<file path="config.mk">
export PLATFORM = ihp-sg13g2
export DESIGN_NAME = mode_arbiter
export DESIGN_NICKNAME = d
export VERILOG_FILES = /design/src/rtl/mode_arbiter.sv
export SDC_FILE = /design/constraint.sdc
export NUM_CORES = 1
export LEC_CHECK = 0
export BUFFER_PORTS_ARGS = -buffer_cell sg13g2_buf_2
export CAP_MARGIN = 30
export CORE_MARGIN = 20
export CORE_UTILIZATION = 45
export CTS_BUF_LIST = sg13g2_buf_16
export CTS_CLUSTER_DIAMETER = 120
export CTS_CLUSTER_SIZE = 8
export DETAILED_ROUTE_END_ITERATION = 12
export PLACE_DENSITY = 0.78
export SYNTH_ARGS = -nofsm -noshare
export SYNTH_HDL_FRONTEND = slang
export SYNTH_SLANG_ARGS = --single-unit
</file>
<file path="constraint.sdc">
create_clock -name clk -period 1.3 [get_ports clk]
set_clock_uncertainty 0.05 [all_clocks]
set_input_delay 0.195 -clock clk [delete_from_list [all_inputs] [get_ports clk]]
set_output_delay 0.195 -clock clk [all_outputs]
set_load 0.005 [all_outputs]
</file>
<file path="src/rtl/mode_arbiter.sv">
`default_nettype none
// ============================================================================
//  Module      : mode_arbiter
//  Description : Owns the watch/stopwatch mode select. A synchronized slide
//                switch (and optionally a UART 'M'/'m' byte) requests mode
//                changes. Every committed change is followed by a button
//                blanking window. Debounced button pulses are routed, one
//                clock later, only to the core that owns the current mode.
//  Options     : MODE_ARBITER_UART_EN - when defined, the UART toggle path is
//                built; otherwise the UART ports are accepted but unused.
//  Revision    : 1.0 - initial release
// ============================================================================
module mode_arbiter #(
   parameter int BLANK_CYCLES = 1_000_000   // blanking window length in clocks, >= 1
) (
   input  logic       clk,               // system clock, rising edge
   input  logic       rst,               // asynchronous reset, active low
   input  logic       sw_mode,           // raw slide switch, asynchronous
   input  logic       uart_rx_done,      // one-cycle strobe, byte valid
   input  logic [7:0] uart_rx_data,      // received byte
   input  logic       btnU,              // debounced one-cycle pulses
   input  logic       btnD,
   input  logic       btnL,
   input  logic       btnR,
   output logic       mode1,             // 1 = stopwatch, 0 = watch
   output logic       mode_changed,      // pulse on each committed change
   output logic       blanking,          // high while buttons are forced low
   output logic       o_watch_btnU,
   output logic       o_watch_btnD,
   output logic       o_watch_btnL,
   output logic       o_watch_btnR,
   output logic       o_stopwatch_btnL,
   output logic       o_stopwatch_btnR
);

   // Counter width: at least one bit, enough to hold BLANK_CYCLES-1.
   localparam int                 c_cnt_w    = (BLANK_CYCLES > 1) ? $clog2(BLANK_CYCLES) : 1;
   localparam logic [c_cnt_w-1:0] c_cnt_last = c_cnt_w'(BLANK_CYCLES - 1);

   typedef enum logic [1:0] {
      ST_WATCH     = 2'd0,
      ST_BLANK_SW  = 2'd1,
      ST_STOPWATCH = 2'd2,
      ST_BLANK_W   = 2'd3
   } state_t;

   // Registered state
   state_t              state_q,  state_d;
   logic [c_cnt_w-1:0]  cnt_q,    cnt_d;
   logic                sync1_q,  sync1_d;
   logic                sync2_q,  sync2_d;
   logic                sw_prev_q, sw_prev_d;
   logic                mode1_q,  mode1_d;
   logic                mode_changed_q, mode_changed_d;
   logic                blanking_q, blanking_d;
   logic                watch_u_q, watch_u_d;
   logic                watch_d_q, watch_d_d;
   logic                watch_l_q, watch_l_d;
   logic                watch_r_q, watch_r_d;
   logic                stop_l_q,  stop_l_d;
   logic                stop_r_q,  stop_r_d;

   // Request decode
   logic w_sw_rise;
   logic w_sw_fall;
   logic w_uart_toggle;
   logic w_req_stopwatch;
   logic w_req_watch;
   logic w_blank_now;
   logic w_blank_next;

   assign w_sw_rise =  sync2_q & ~sw_prev_q;
   assign w_sw_fall = ~sync2_q &  sw_prev_q;

`ifdef MODE_ARBITER_UART_EN
   assign w_uart_toggle = uart_rx_done &&
                          ((uart_rx_data == 8'h4D) || (uart_rx_data == 8'h6D));
`else
   // UART ports are kept for pin compatibility but carry no function here.
   logic w_uart_unused;
   assign w_uart_unused = uart_rx_done ^ (^uart_rx_data);
   assign w_uart_toggle = 1'b0;
`endif

   // Any switch edge takes priority over a UART toggle in the same cycle; an
   // edge that asks for the mode already held therefore blocks the UART too.
   assign w_req_stopwatch = w_sw_rise | (~w_sw_fall & w_uart_toggle);
   assign w_req_watch     = w_sw_fall | (~w_sw_rise & w_uart_toggle);

   assign w_blank_now  = (state_q == ST_BLANK_SW) || (state_q == ST_BLANK_W);

   // Next-state, counter, synchronizer and registered output computation
   always_comb begin
      sync1_d   = sw_mode;
      sync2_d   = sync1_q;
      sw_prev_d = sync2_q;
      state_d   = state_q;
      cnt_d     = cnt_q;

      unique case (state_q)
         ST_WATCH: begin
            if (w_req_stopwatch) begin
               state_d = ST_BLANK_SW;
               cnt_d   = '0;
            end
         end
         ST_STOPWATCH: begin
            if (w_req_watch) begin
               state_d = ST_BLANK_W;
               cnt_d   = '0;
            end
         end
         ST_BLANK_SW: begin
            if (cnt_q == c_cnt_last) begin
               state_d = ST_STOPWATCH;
            end else begin
               cnt_d = cnt_q + c_cnt_w'(1);
            end
         end
         ST_BLANK_W: begin
            if (cnt_q == c_cnt_last) begin
               state_d = ST_WATCH;
            end else begin
               cnt_d = cnt_q + c_cnt_w'(1);
            end
         end
         default: begin
            state_d = ST_WATCH;
            cnt_d   = '0;
         end
      endcase

      // Status outputs are registered alongside the state so they line up
      // with it exactly.
      w_blank_next   = (state_d == ST_BLANK_SW) || (state_d == ST_BLANK_W);
      mode1_d        = (state_d == ST_BLANK_SW) || (state_d == ST_STOPWATCH);
      blanking_d     = w_blank_next;
      mode_changed_d = w_blank_next & ~w_blank_now;

      // Buttons follow the owner of the current cycle, so a pulse coincident
      // with a mode request still reaches the outgoing owner.
      watch_u_d = 1'b0;
      watch_d_d = 1'b0;
      watch_l_d = 1'b0;
      watch_r_d = 1'b0;
      stop_l_d  = 1'b0;
      stop_r_d  = 1'b0;
      if (state_q == ST_WATCH) begin
         watch_u_d = btnU;
         watch_d_d = btnD;
         watch_l_d = btnL;
         watch_r_d = btnR;
      end else if (state_q == ST_STOPWATCH) begin
         stop_l_d  = btnL;
         stop_r_d  = btnR;
      end
   end

   // State, counter, synchronizer and output registers
   always_ff @(posedge clk or negedge rst) begin
      if (!rst) begin
         state_q        <= ST_WATCH;
         cnt_q          <= '0;
         sync1_q        <= 1'b0;
         sync2_q        <= 1'b0;
         sw_prev_q      <= 1'b0;
         mode1_q        <= 1'b0;
         mode_changed_q <= 1'b0;
         blanking_q     <= 1'b0;
         watch_u_q      <= 1'b0;
         watch_d_q      <= 1'b0;
         watch_l_q      <= 1'b0;
         watch_r_q      <= 1'b0;
         stop_l_q       <= 1'b0;
         stop_r_q       <= 1'b0;
      end else begin
         state_q        <= state_d;
         cnt_q          <= cnt_d;
         sync1_q        <= sync1_d;
         sync2_q        <= sync2_d;
         sw_prev_q      <= sw_prev_d;
         mode1_q        <= mode1_d;
         mode_changed_q <= mode_changed_d;
         blanking_q     <= blanking_d;
         watch_u_q      <= watch_u_d;
         watch_d_q      <= watch_d_d;
         watch_l_q      <= watch_l_d;
         watch_r_q      <= watch_r_d;
         stop_l_q       <= stop_l_d;
         stop_r_q       <= stop_r_d;
      end
   end

   assign mode1            = mode1_q;
   assign mode_changed     = mode_changed_q;
   assign blanking         = blanking_q;
   assign o_watch_btnU     = watch_u_q;
   assign o_watch_btnD     = watch_d_q;
   assign o_watch_btnL     = watch_l_q;
   assign o_watch_btnR     = watch_r_q;
   assign o_stopwatch_btnL = stop_l_q;
   assign o_stopwatch_btnR = stop_r_q;

endmodule
`default_nettype wire
</file>
==> results.md, run 1 <==
Finish:
- Leaving out fill and tap cells, the most frequent cells in the layout are 31 x sg13g2_dfrbpq_1, 23 x sg13g2_buf_1, 19 x sg13g2_buf_2, 17 x sg13g2_nor2_1, 14 x sg13g2_and2_1.
- The final core utilization is 0.601.
- Of the cells placed in the final design, the portion with a size suffix greater than 1 is 0.170.
- The number of antenna diodes in the final layout is 0.
- The number of filler instances in the final layout is between 300 and 400.
- The most frequent standard cell in the layout excluding fill and tap cells is sg13g2_dfrbpq_1.
- The area growth from synthesis to layout is 26.2%.
- The post-layout instance area is 3570 sq um.
- The count of cells in the finished layout, fillers not included, comes to a little over 200.
- The number of nets in the finished design is 217.

Job:
- The tool flagged a number of max-cap violations equal to 0.

Placement:
- The post-place setup slack is -0.00328 ns.
- Port buffering added 15 buffers.
- The placement-stage cell area is 3070 sq um.
- In this run, placement finished with an instance count of 184.
- Routability-driven placement finished with a final weighted congestion of approximately 0.47.
- Summed over all nets, the half-perimeter wirelength after detailed placement is 3400 um.

STA:
- The max-fanout violation count is 0.
- The final-layout setup total negative slack is 0 ns.
- The total count of max-transition violations in the final report is 0.
- For the pin with the worst max-slew slack, the measured transition is 0.211 ns.
- Subtracting the final worst setup slack from the clock period gives 1.25 ns.
- The period utilization is 0.958.
- Headroom to the max-slew limit came out at 0.916.
- Setup violations remaining at the end of the flow were counted as 0.
- The final number of hold-violating endpoints is 0.
- The fmax is 0.803 GHz.
- The setup slack after layout is between 0.05 and 0.06 ns.

Detailed routing:
- The number of design rule violations left after detail routing is 0.
- The via density per instance is around 6.0.
- The detailed router placed 1242 vias in this run.
- The final wirelength is 4630 um.
- After detailed routing, the average wire length per cell comes to 22.5 um.
- The number of detailed-routing iterations run before antenna repair is 4.
- The first routing iteration left 69 violations.
- The number of antenna-violating nets in the routed design is 0.

Clocking:
- The number of clock sinks seen by CTS is 33.
- The H-tree was split into 3 levels.
- The root cell of the clock tree is sg13g2_buf_16.
- The later pin in the worst-skew pair is clocked with a latency of 0.16 ns.
- Clock-pin slew was measured on the worst setup and hold paths at ~0.020 ns.
- The maximum clock insertion buffer count is 2.
- The clock buffer count from CTS is 9.
- TritonCTS built the clock tree.

Critical path:
- The startpoint type of the worst setup path is a register.
- Along the worst path, the maximum fanout reaches 4.
- For the worst flop-to-flop path, the logic depth is 6.
- The critical path is of the reg2reg type.
- Among cell families on the critical path, the largest total delay comes from simple AND/OR/NAND/NOR gates.
- On the worst path, the slowest cell contributes a delay of 0.21 ns.
- The number of stages on the worst setup path is 6.
- In this run the worst setup path begins at cnt_q[7].
- Together, buffers and inverters on the worst path number 1.
- At the worst endpoint, the required time is 1.28 ns.
- The critical path goes through and4_1 > and4_1 > nand4_1 > buf_2 > or3_1 > a21oi_1.
- STA puts the critical path data arrival time at 1.22 ns.
- In this run the critical register-to-register path is launched from cnt_q[7].
- The slowest cell on the critical path is sg13g2_dfrbpq_1.
- By instance count, the cell type seen most on the critical path is sg13g2_and4_1.
- STA classifies the critical path endpoint as a register.

Synthesis:
- The number of synthesized register bits is 33.
- The complex-gate fraction of the synthesized area is 0.0576.
- The total nets after synthesis is 168.
- The synthesized netlist contains 27 unique library cells.
- Of the total synthesized cell area, the portion taken by AND, OR, NAND and NOR gates is 0.271.
- Synthesis produced 152 cells.
- The number of warning messages in the yosys log is 1.
- The share of the Yosys chip area taken by registers is 0.571.
- The fraction of synthesized cell area in xor and xnor cells is 0.0461.
- The synthesized area is approximately 2800 sq um.
- The proportion of synthesized area in mux cells is 0.0199.
- The dominant combinational cell family by area after synthesis is simple AND/OR/NAND/NOR gates.
- In this run the mean area of a mapped cell was 18.6 sq um.

Floorplanning:
- The initial utilization of the core area, before any placement, comes to 0.476.
- The die is 119 um wide.
- In this run the standard cell core region covers 5950 sq um.
- The number of cell rows is 20.
- In this run the count of I/O pins placed on the die edge is 25.
- The die footprint is about 14000 sq um.
- The tap cell count is 0.
- The die boundary height is 119 um.

GRT:
- The total global routing track utilization is 0.0485.
- The maximum number of pins on one net before global-route repair is 9.
- The initial antenna violation count is 0.
- The overall overflow remaining after global route is 0.
- The first global-routing pass estimated about 7500 um of wire.
- The number of global-route vias before repair came to 1203.

Worst hold path:
- The path class of the tightest hold or removal check is in2reg.
- Counting instances, the worst hold path has a depth of 1.
- The worst hold path begins at sw_mode.

Power and ir drop:
- The maximum VDD drop is between 0.006 and 0.007 V.
- Dividing total power by cell area gives a power density of approximately 900 nW/um^2.
- Summed over all cells, the static leakage comes to 175 nW.

Status:
- The run finished with clean final reports.
==> cell usage after synthesis <==
| master | count | area [sq um] |
|---|---|---|
| sg13g2_and2_1 | 14 | 127 |
| sg13g2_nand4_1 | 7 | 76.2 |
| sg13g2_nor4_1 | 3 | 32.7 |
| sg13g2_buf_8 | 2 | 47.2 |
| sg13g2_nor3_1 | 3 | 27.2 |
| sg13g2_and3_2 | 1 | 12.7 |
| sg13g2_nor2_1 | 18 | 131 |
| sg13g2_a22oi_1 | 1 | 10.8 |
| sg13g2_nand3_1 | 7 | 63.5 |
| sg13g2_or3_1 | 1 | 12.7 |
| sg13g2_nor2b_1 | 4 | 36.3 |
| sg13g2_xor2_1 | 7 | 102 |
| sg13g2_dfrbpq_1 | 33 | 1620 |
| sg13g2_mux2_1 | 2 | 36.3 |
| sg13g2_xnor2_1 | 2 | 29.0 |
| sg13g2_a21oi_1 | 6 | 54.4 |
| sg13g2_and4_1 | 6 | 87.1 |
| sg13g2_inv_1 | 4 | 21.8 |
| sg13g2_or2_1 | 2 | 18.1 |
| sg13g2_nand3b_1 | 2 | 25.4 |
| sg13g2_mux2_2 | 1 | 20.0 |
| sg13g2_nand2_1 | 5 | 36.3 |
| sg13g2_a221oi_1 | 3 | 43.5 |
| sg13g2_buf_1 | 2 | 14.5 |
| sg13g2_nand2b_1 | 9 | 81.6 |
| sg13g2_buf_4 | 1 | 14.5 |
| sg13g2_o21ai_1 | 6 | 54.4 |
==> layout make-up <==
type	instances	area, sq um	share of cell area
clock buffer	9	408	0.114
clock inverter	7	38.1	0.0107
inverter	4	21.8	0.00609
multi-input combinational	110	1120	0.314
sequential	33	1620	0.453
timing repair buffer	43	363	0.102
==> flip-flops by register name, summed over array words and instances, names as in the netlist <==
register / flops
blanking: 1
cnt_q: 20
mode1: 1
mode_changed: 1
o_stopwatch_btnL: 1
o_stopwatch_btnR: 1
o_watch_btnD: 1
o_watch_btnL: 1
o_watch_btnR: 1
o_watch_btnU: 1
state_q: 1
sw_prev_d: 1
sw_prev_q: 1
sync1_q: 1
==> cell families after synthesis <==
kind of cell           Yosys count
AO/OA/AOI/OAI                   16
XOR/XNOR                         9
buffers and inverters            9
flip-flops                      33
multiplexers                     3
AND/OR/NAND/NOR                 82
==> stage by stage <==
stage | total power, mW | hold WS (ns)
after floorplan | 1.73 | 0.134
after global placement | 1.81 | 0.134
after detailed placement | 1.83 | 0.134
after CTS | 3.23 | 0.0639
after global routing | 3.31 | 0.0644
final | 3.21 | 0.0758
==> final timing paths <==
kind / to / slack, ns
setup / recovery: cnt_q[19] / 0.05
hold / removal: sync1_q / 0.08
setup reg to reg: cnt_q[19] / 0.05
hold reg to reg: sw_prev_d / 0.14
max in group asynchronous: state_q[1] / 0.66
min in group asynchronous: cnt_q[3] / 0.26
==> routing by layer <==
metal	vias up	wire length, um	global-route usage
Metal3	24	1860	0.0693
Metal4	0	121	0
Metal1	662	-	-
Metal5	-	0	0
Metal2	556	2650	0.133
==> what timing repair did <==
action	CTS	global route
resized for setup	1	5
endpoints found under the hold margin	0	0
gates cloned	0	0
hold buffers	0	0
setup buffers	1	5
setup endpoints to repair	10	15
pin swaps	3	7
==> report_power, final <==
| group | switching (mW) | internal (mW) |
|---|---|---|
| Sequential | 0.0488 | 1.53 |
| Clock | 0.367 | 1.02 |
| Combinational | 0.141 | 0.111 |
==> worst register-to-register path, stage delays in order (launching register included) <==
cell	delay, ns
sg13g2_dfrbpq_1	0.21
sg13g2_and4_1	0.19
sg13g2_and4_1	0.20
sg13g2_nand4_1	0.13
sg13g2_buf_2	0.13
sg13g2_or3_1	0.13
sg13g2_a21oi_1	0.09
Power figures use the tool's default switching activity.
==> run 2: changes to the inputs <==
Settings changed: CORE_ASPECT_RATIO set to 1.2, HOLD_SLACK_MARGIN set to 0.02, SKIP_LAST_GASP set to 1.
==> run 2 against run 1 <==
Net effect: worst setup slack lost 0.018 ns; count of clock-buffer cells in the layout unchanged; die area grew 0.18%; critical path depth is 1 lower; wire length decreased by 1.4%; combinational power is 3% higher; fmax fell by 1.4%.
==> results.md, run 2 (same netlist as run 1, synthesis figures left out) <==
Finish:
- The largest register by flop count is cnt_q.
- The number of flip-flops under the largest register name is 20 (unchanged).
- The final instance count without filler cells is 201 (-2.4%).
- The share of post-route cells with drive strength above 1 is 0.154 (-0.0157).
- The library cell used most frequently in the layout, excluding fill and tap cells, is sg13g2_dfrbpq_1.
- The top cell types in the final layout, fill and taps aside, are 33 x sg13g2_dfrbpq_1, 19 x sg13g2_buf_1, 18 x sg13g2_nor2_1, 18 x sg13g2_buf_2, 14 x sg13g2_and2_1.
- The area growth from synthesis to layout is 24.3%.
- The number of nets in the finished design is 212 (-2.3%).
- The final core utilization came to 0.588 (-0.0127).
- The number of inserted diodes is 0 (unchanged).
- The number of filler instances in the final layout came to 300 (-0.33%).

Clocking:
- The root cell of the clock tree is sg13g2_buf_16.
- The deepest level of the CTS H-tree is 3 (unchanged).
- The number of clock sinks seen by CTS is 33 (unchanged).
- The maximum clock insertion buffer count is 2 (unchanged).
- The clock insertion delay at the later pin of the skew report came to 0.16 ns (about the same).
- The TritonCTS clock tree is built.
- The number of buffers added to fix hold violations after cts came to 0 (unchanged).
- The clock transition at the register clock pins on the worst setup and hold paths after CTS is 0.02 ns (about the same).
- The clock buffer count from CTS is 9 (unchanged).

Placement:
- The post-place setup slack is 0.00267 ns (+0.00595 ns).
- The placed instance count is 183 (-0.54%).
- The sum of net half-perimeters after detailed placement is 3470 um (+2.2%).
- The routability congestion estimate came to 0.481 (+1.4%).
- The count of buffers from port buffering is 15 (unchanged).

STA:
- The fmax is 0.791 GHz (-1.4%).
- The post-route minimum period came to 1.26 ns (+0.0182 ns).
- The pin slew with the least headroom to its limit is 0.218 ns (+0.00678 ns).
- The max-fanout violation count is 0 (unchanged).
- The worst hold slack across all endpoints is 0.0755 ns (-0.000296 ns).
- The final number of hold-violating endpoints came to 0 (unchanged).
- The total count of max-transition violations in the final report was 0 (unchanged).
- The period utilization is 0.972 (+0.0140).
- The relative slew slack was 0.913 (-0.00270).
- The setup slack after layout is 0.0363 ns (-0.0182 ns).
- The count of endpoints failing setup in the final report came to 0 (unchanged).
- The final-layout setup total negative slack is 0 ns (unchanged).

Critical path:
- In this run the worst setup path begins at cnt_q[7].
- The launch instance of the worst register-to-register path is cnt_q[7].
- STA classifies the critical path startpoint as a register.
- The register-to-register setup slack is 0.04 ns (-0.02 ns).
- The maximum fanout along the worst path is 5 (+1).
- The arrival time at the worst endpoint is 1.25 ns (+0.03 ns).
- The kind of end point of the critical path is a register.
- The worst setup path is of the reg2reg kind.
- The critical path data required time was 1.29 ns (about the same).

GRT:
- The maximum number of pins on one net before global-route repair was 9 (unchanged).
- The first-pass GRT wire length is 7570 um (+1.4%).
- The overall overflow remaining after global route is 0 (unchanged).
- The number of global-route vias before repair came to 1250 (+3.9%).
- The total global routing track utilization was 0.0493 (+0.000809).
- The initial antenna violation count was 0 (unchanged).

Floorplanning:
- The die boundary height is 127 um (+6.3%).
- The total I/O pin count is 25 (unchanged).
- The tap cell count is 0 (unchanged).
- The initial standard-cell utilization of the core is 0.473 (-0.00288).
- The standard cell core area is 5990 sq um (+0.61%).
- The horizontal die dimension was 112 um (-5.8%).
- The number of cell rows came to 22 (+10%).
- The die footprint is 14300 sq um (+0.18%).

Worst hold path:
- The worst hold path belongs to the class in2reg.
- The start point of the worst hold path is sw_mode.

Power and ir drop:
- The leakage power is 182 nW (+3.7%).
- The maximum VDD drop came to 0.00568 V (-17%).
- The power per cell area is 914 nW/um^2 (+1.7%).

Detailed routing:
- The count of vias placed by the detailed router is 1233 (-0.72%).
- The amount of wire on Metal3 after detailed routing is 1940 um (+4.7%).
- The via density per instance came to 6.13 (+1.7%).
- The number of design rule violations left after detail routing was 0 (unchanged).
- The detailed-routing wirelength on Metal2 is 2560 um (-3.5%).
- The number of antenna-violating nets in the routed design is 0 (unchanged).
- The number of detailed-routing iterations run before antenna repair was 4 (unchanged).
- The final wirelength was 4560 um (-1.4%).
- The first-iteration detailed-routing DRC count was 56 (-19%).
- The post-detailed-route wirelength per cell was 22.7 um (+1.0%).
- The sum of Metal4 wire segment lengths after detailed routing was 60 um (-50%).

Status:
- The run finished with clean final reports.

Job:
- The max-capacitance violation count is 0 (unchanged).
==> run 2: worst max-delay path: stages (launching register included) <==
cell             delay (ns)
sg13g2_dfrbpq_1        0.23
sg13g2_and4_1          0.20
sg13g2_and4_1          0.20
sg13g2_nand4_1         0.21
sg13g2_or3_1           0.18
sg13g2_a21oi_1         0.07
==> run 2: final timing paths <==
kind	to	cells after the start
max	cnt_q[19]	5
min	sync1_q	1
max reg2reg	cnt_q[19]	5
min reg2reg	sw_prev_d	0
max in group asynchronous	o_stopwatch_btnR	2
min in group asynchronous	cnt_q[11]	1
==> run 2: routing by layer <==
metal   GRT usage  vias up  share of wire
Metal1          -      645              -
Metal4          0        0          0.013
Metal2      0.129      569           0.56
Metal5          0        -              0
Metal3     0.0751       19           0.43
==> run 2: area by class of cell <==
type                       instances  area, sq um  area share
clock inverter                     7         38.1      0.0108
clock buffer                       9          408       0.116
multi-input combinational        110         1120       0.318
timing repair buffer              38          316      0.0897
sequential                        33         1620       0.459
inverter                           4         21.8     0.00619
==> run 2: through the flow <==
| step | total power, mW | instance area (sq um) |
|---|---|---|
| CTS | 3.23 | 3490 |
| global route | 3.31 | 3520 |
| floorplan | 1.73 | 2830 |
| detailed placement | 1.83 | 3050 |
| finish | 3.22 | 3520 |
| global placement | 1.80 | 3050 |
==> run 2: power breakdown <==
group	internal, mW	switching (mW)
logic	0.110	0.149
clock network	1.02	0.363
registers	1.53	0.0500
==> run 2: repair_timing <==
| action | 4_1_cts | 5_1_grt |
|---|---|---|
| resized for setup | 0 | 2 |
| setup buffers | 0 | 2 |
| setup endpoints to repair | 0 | 16 |
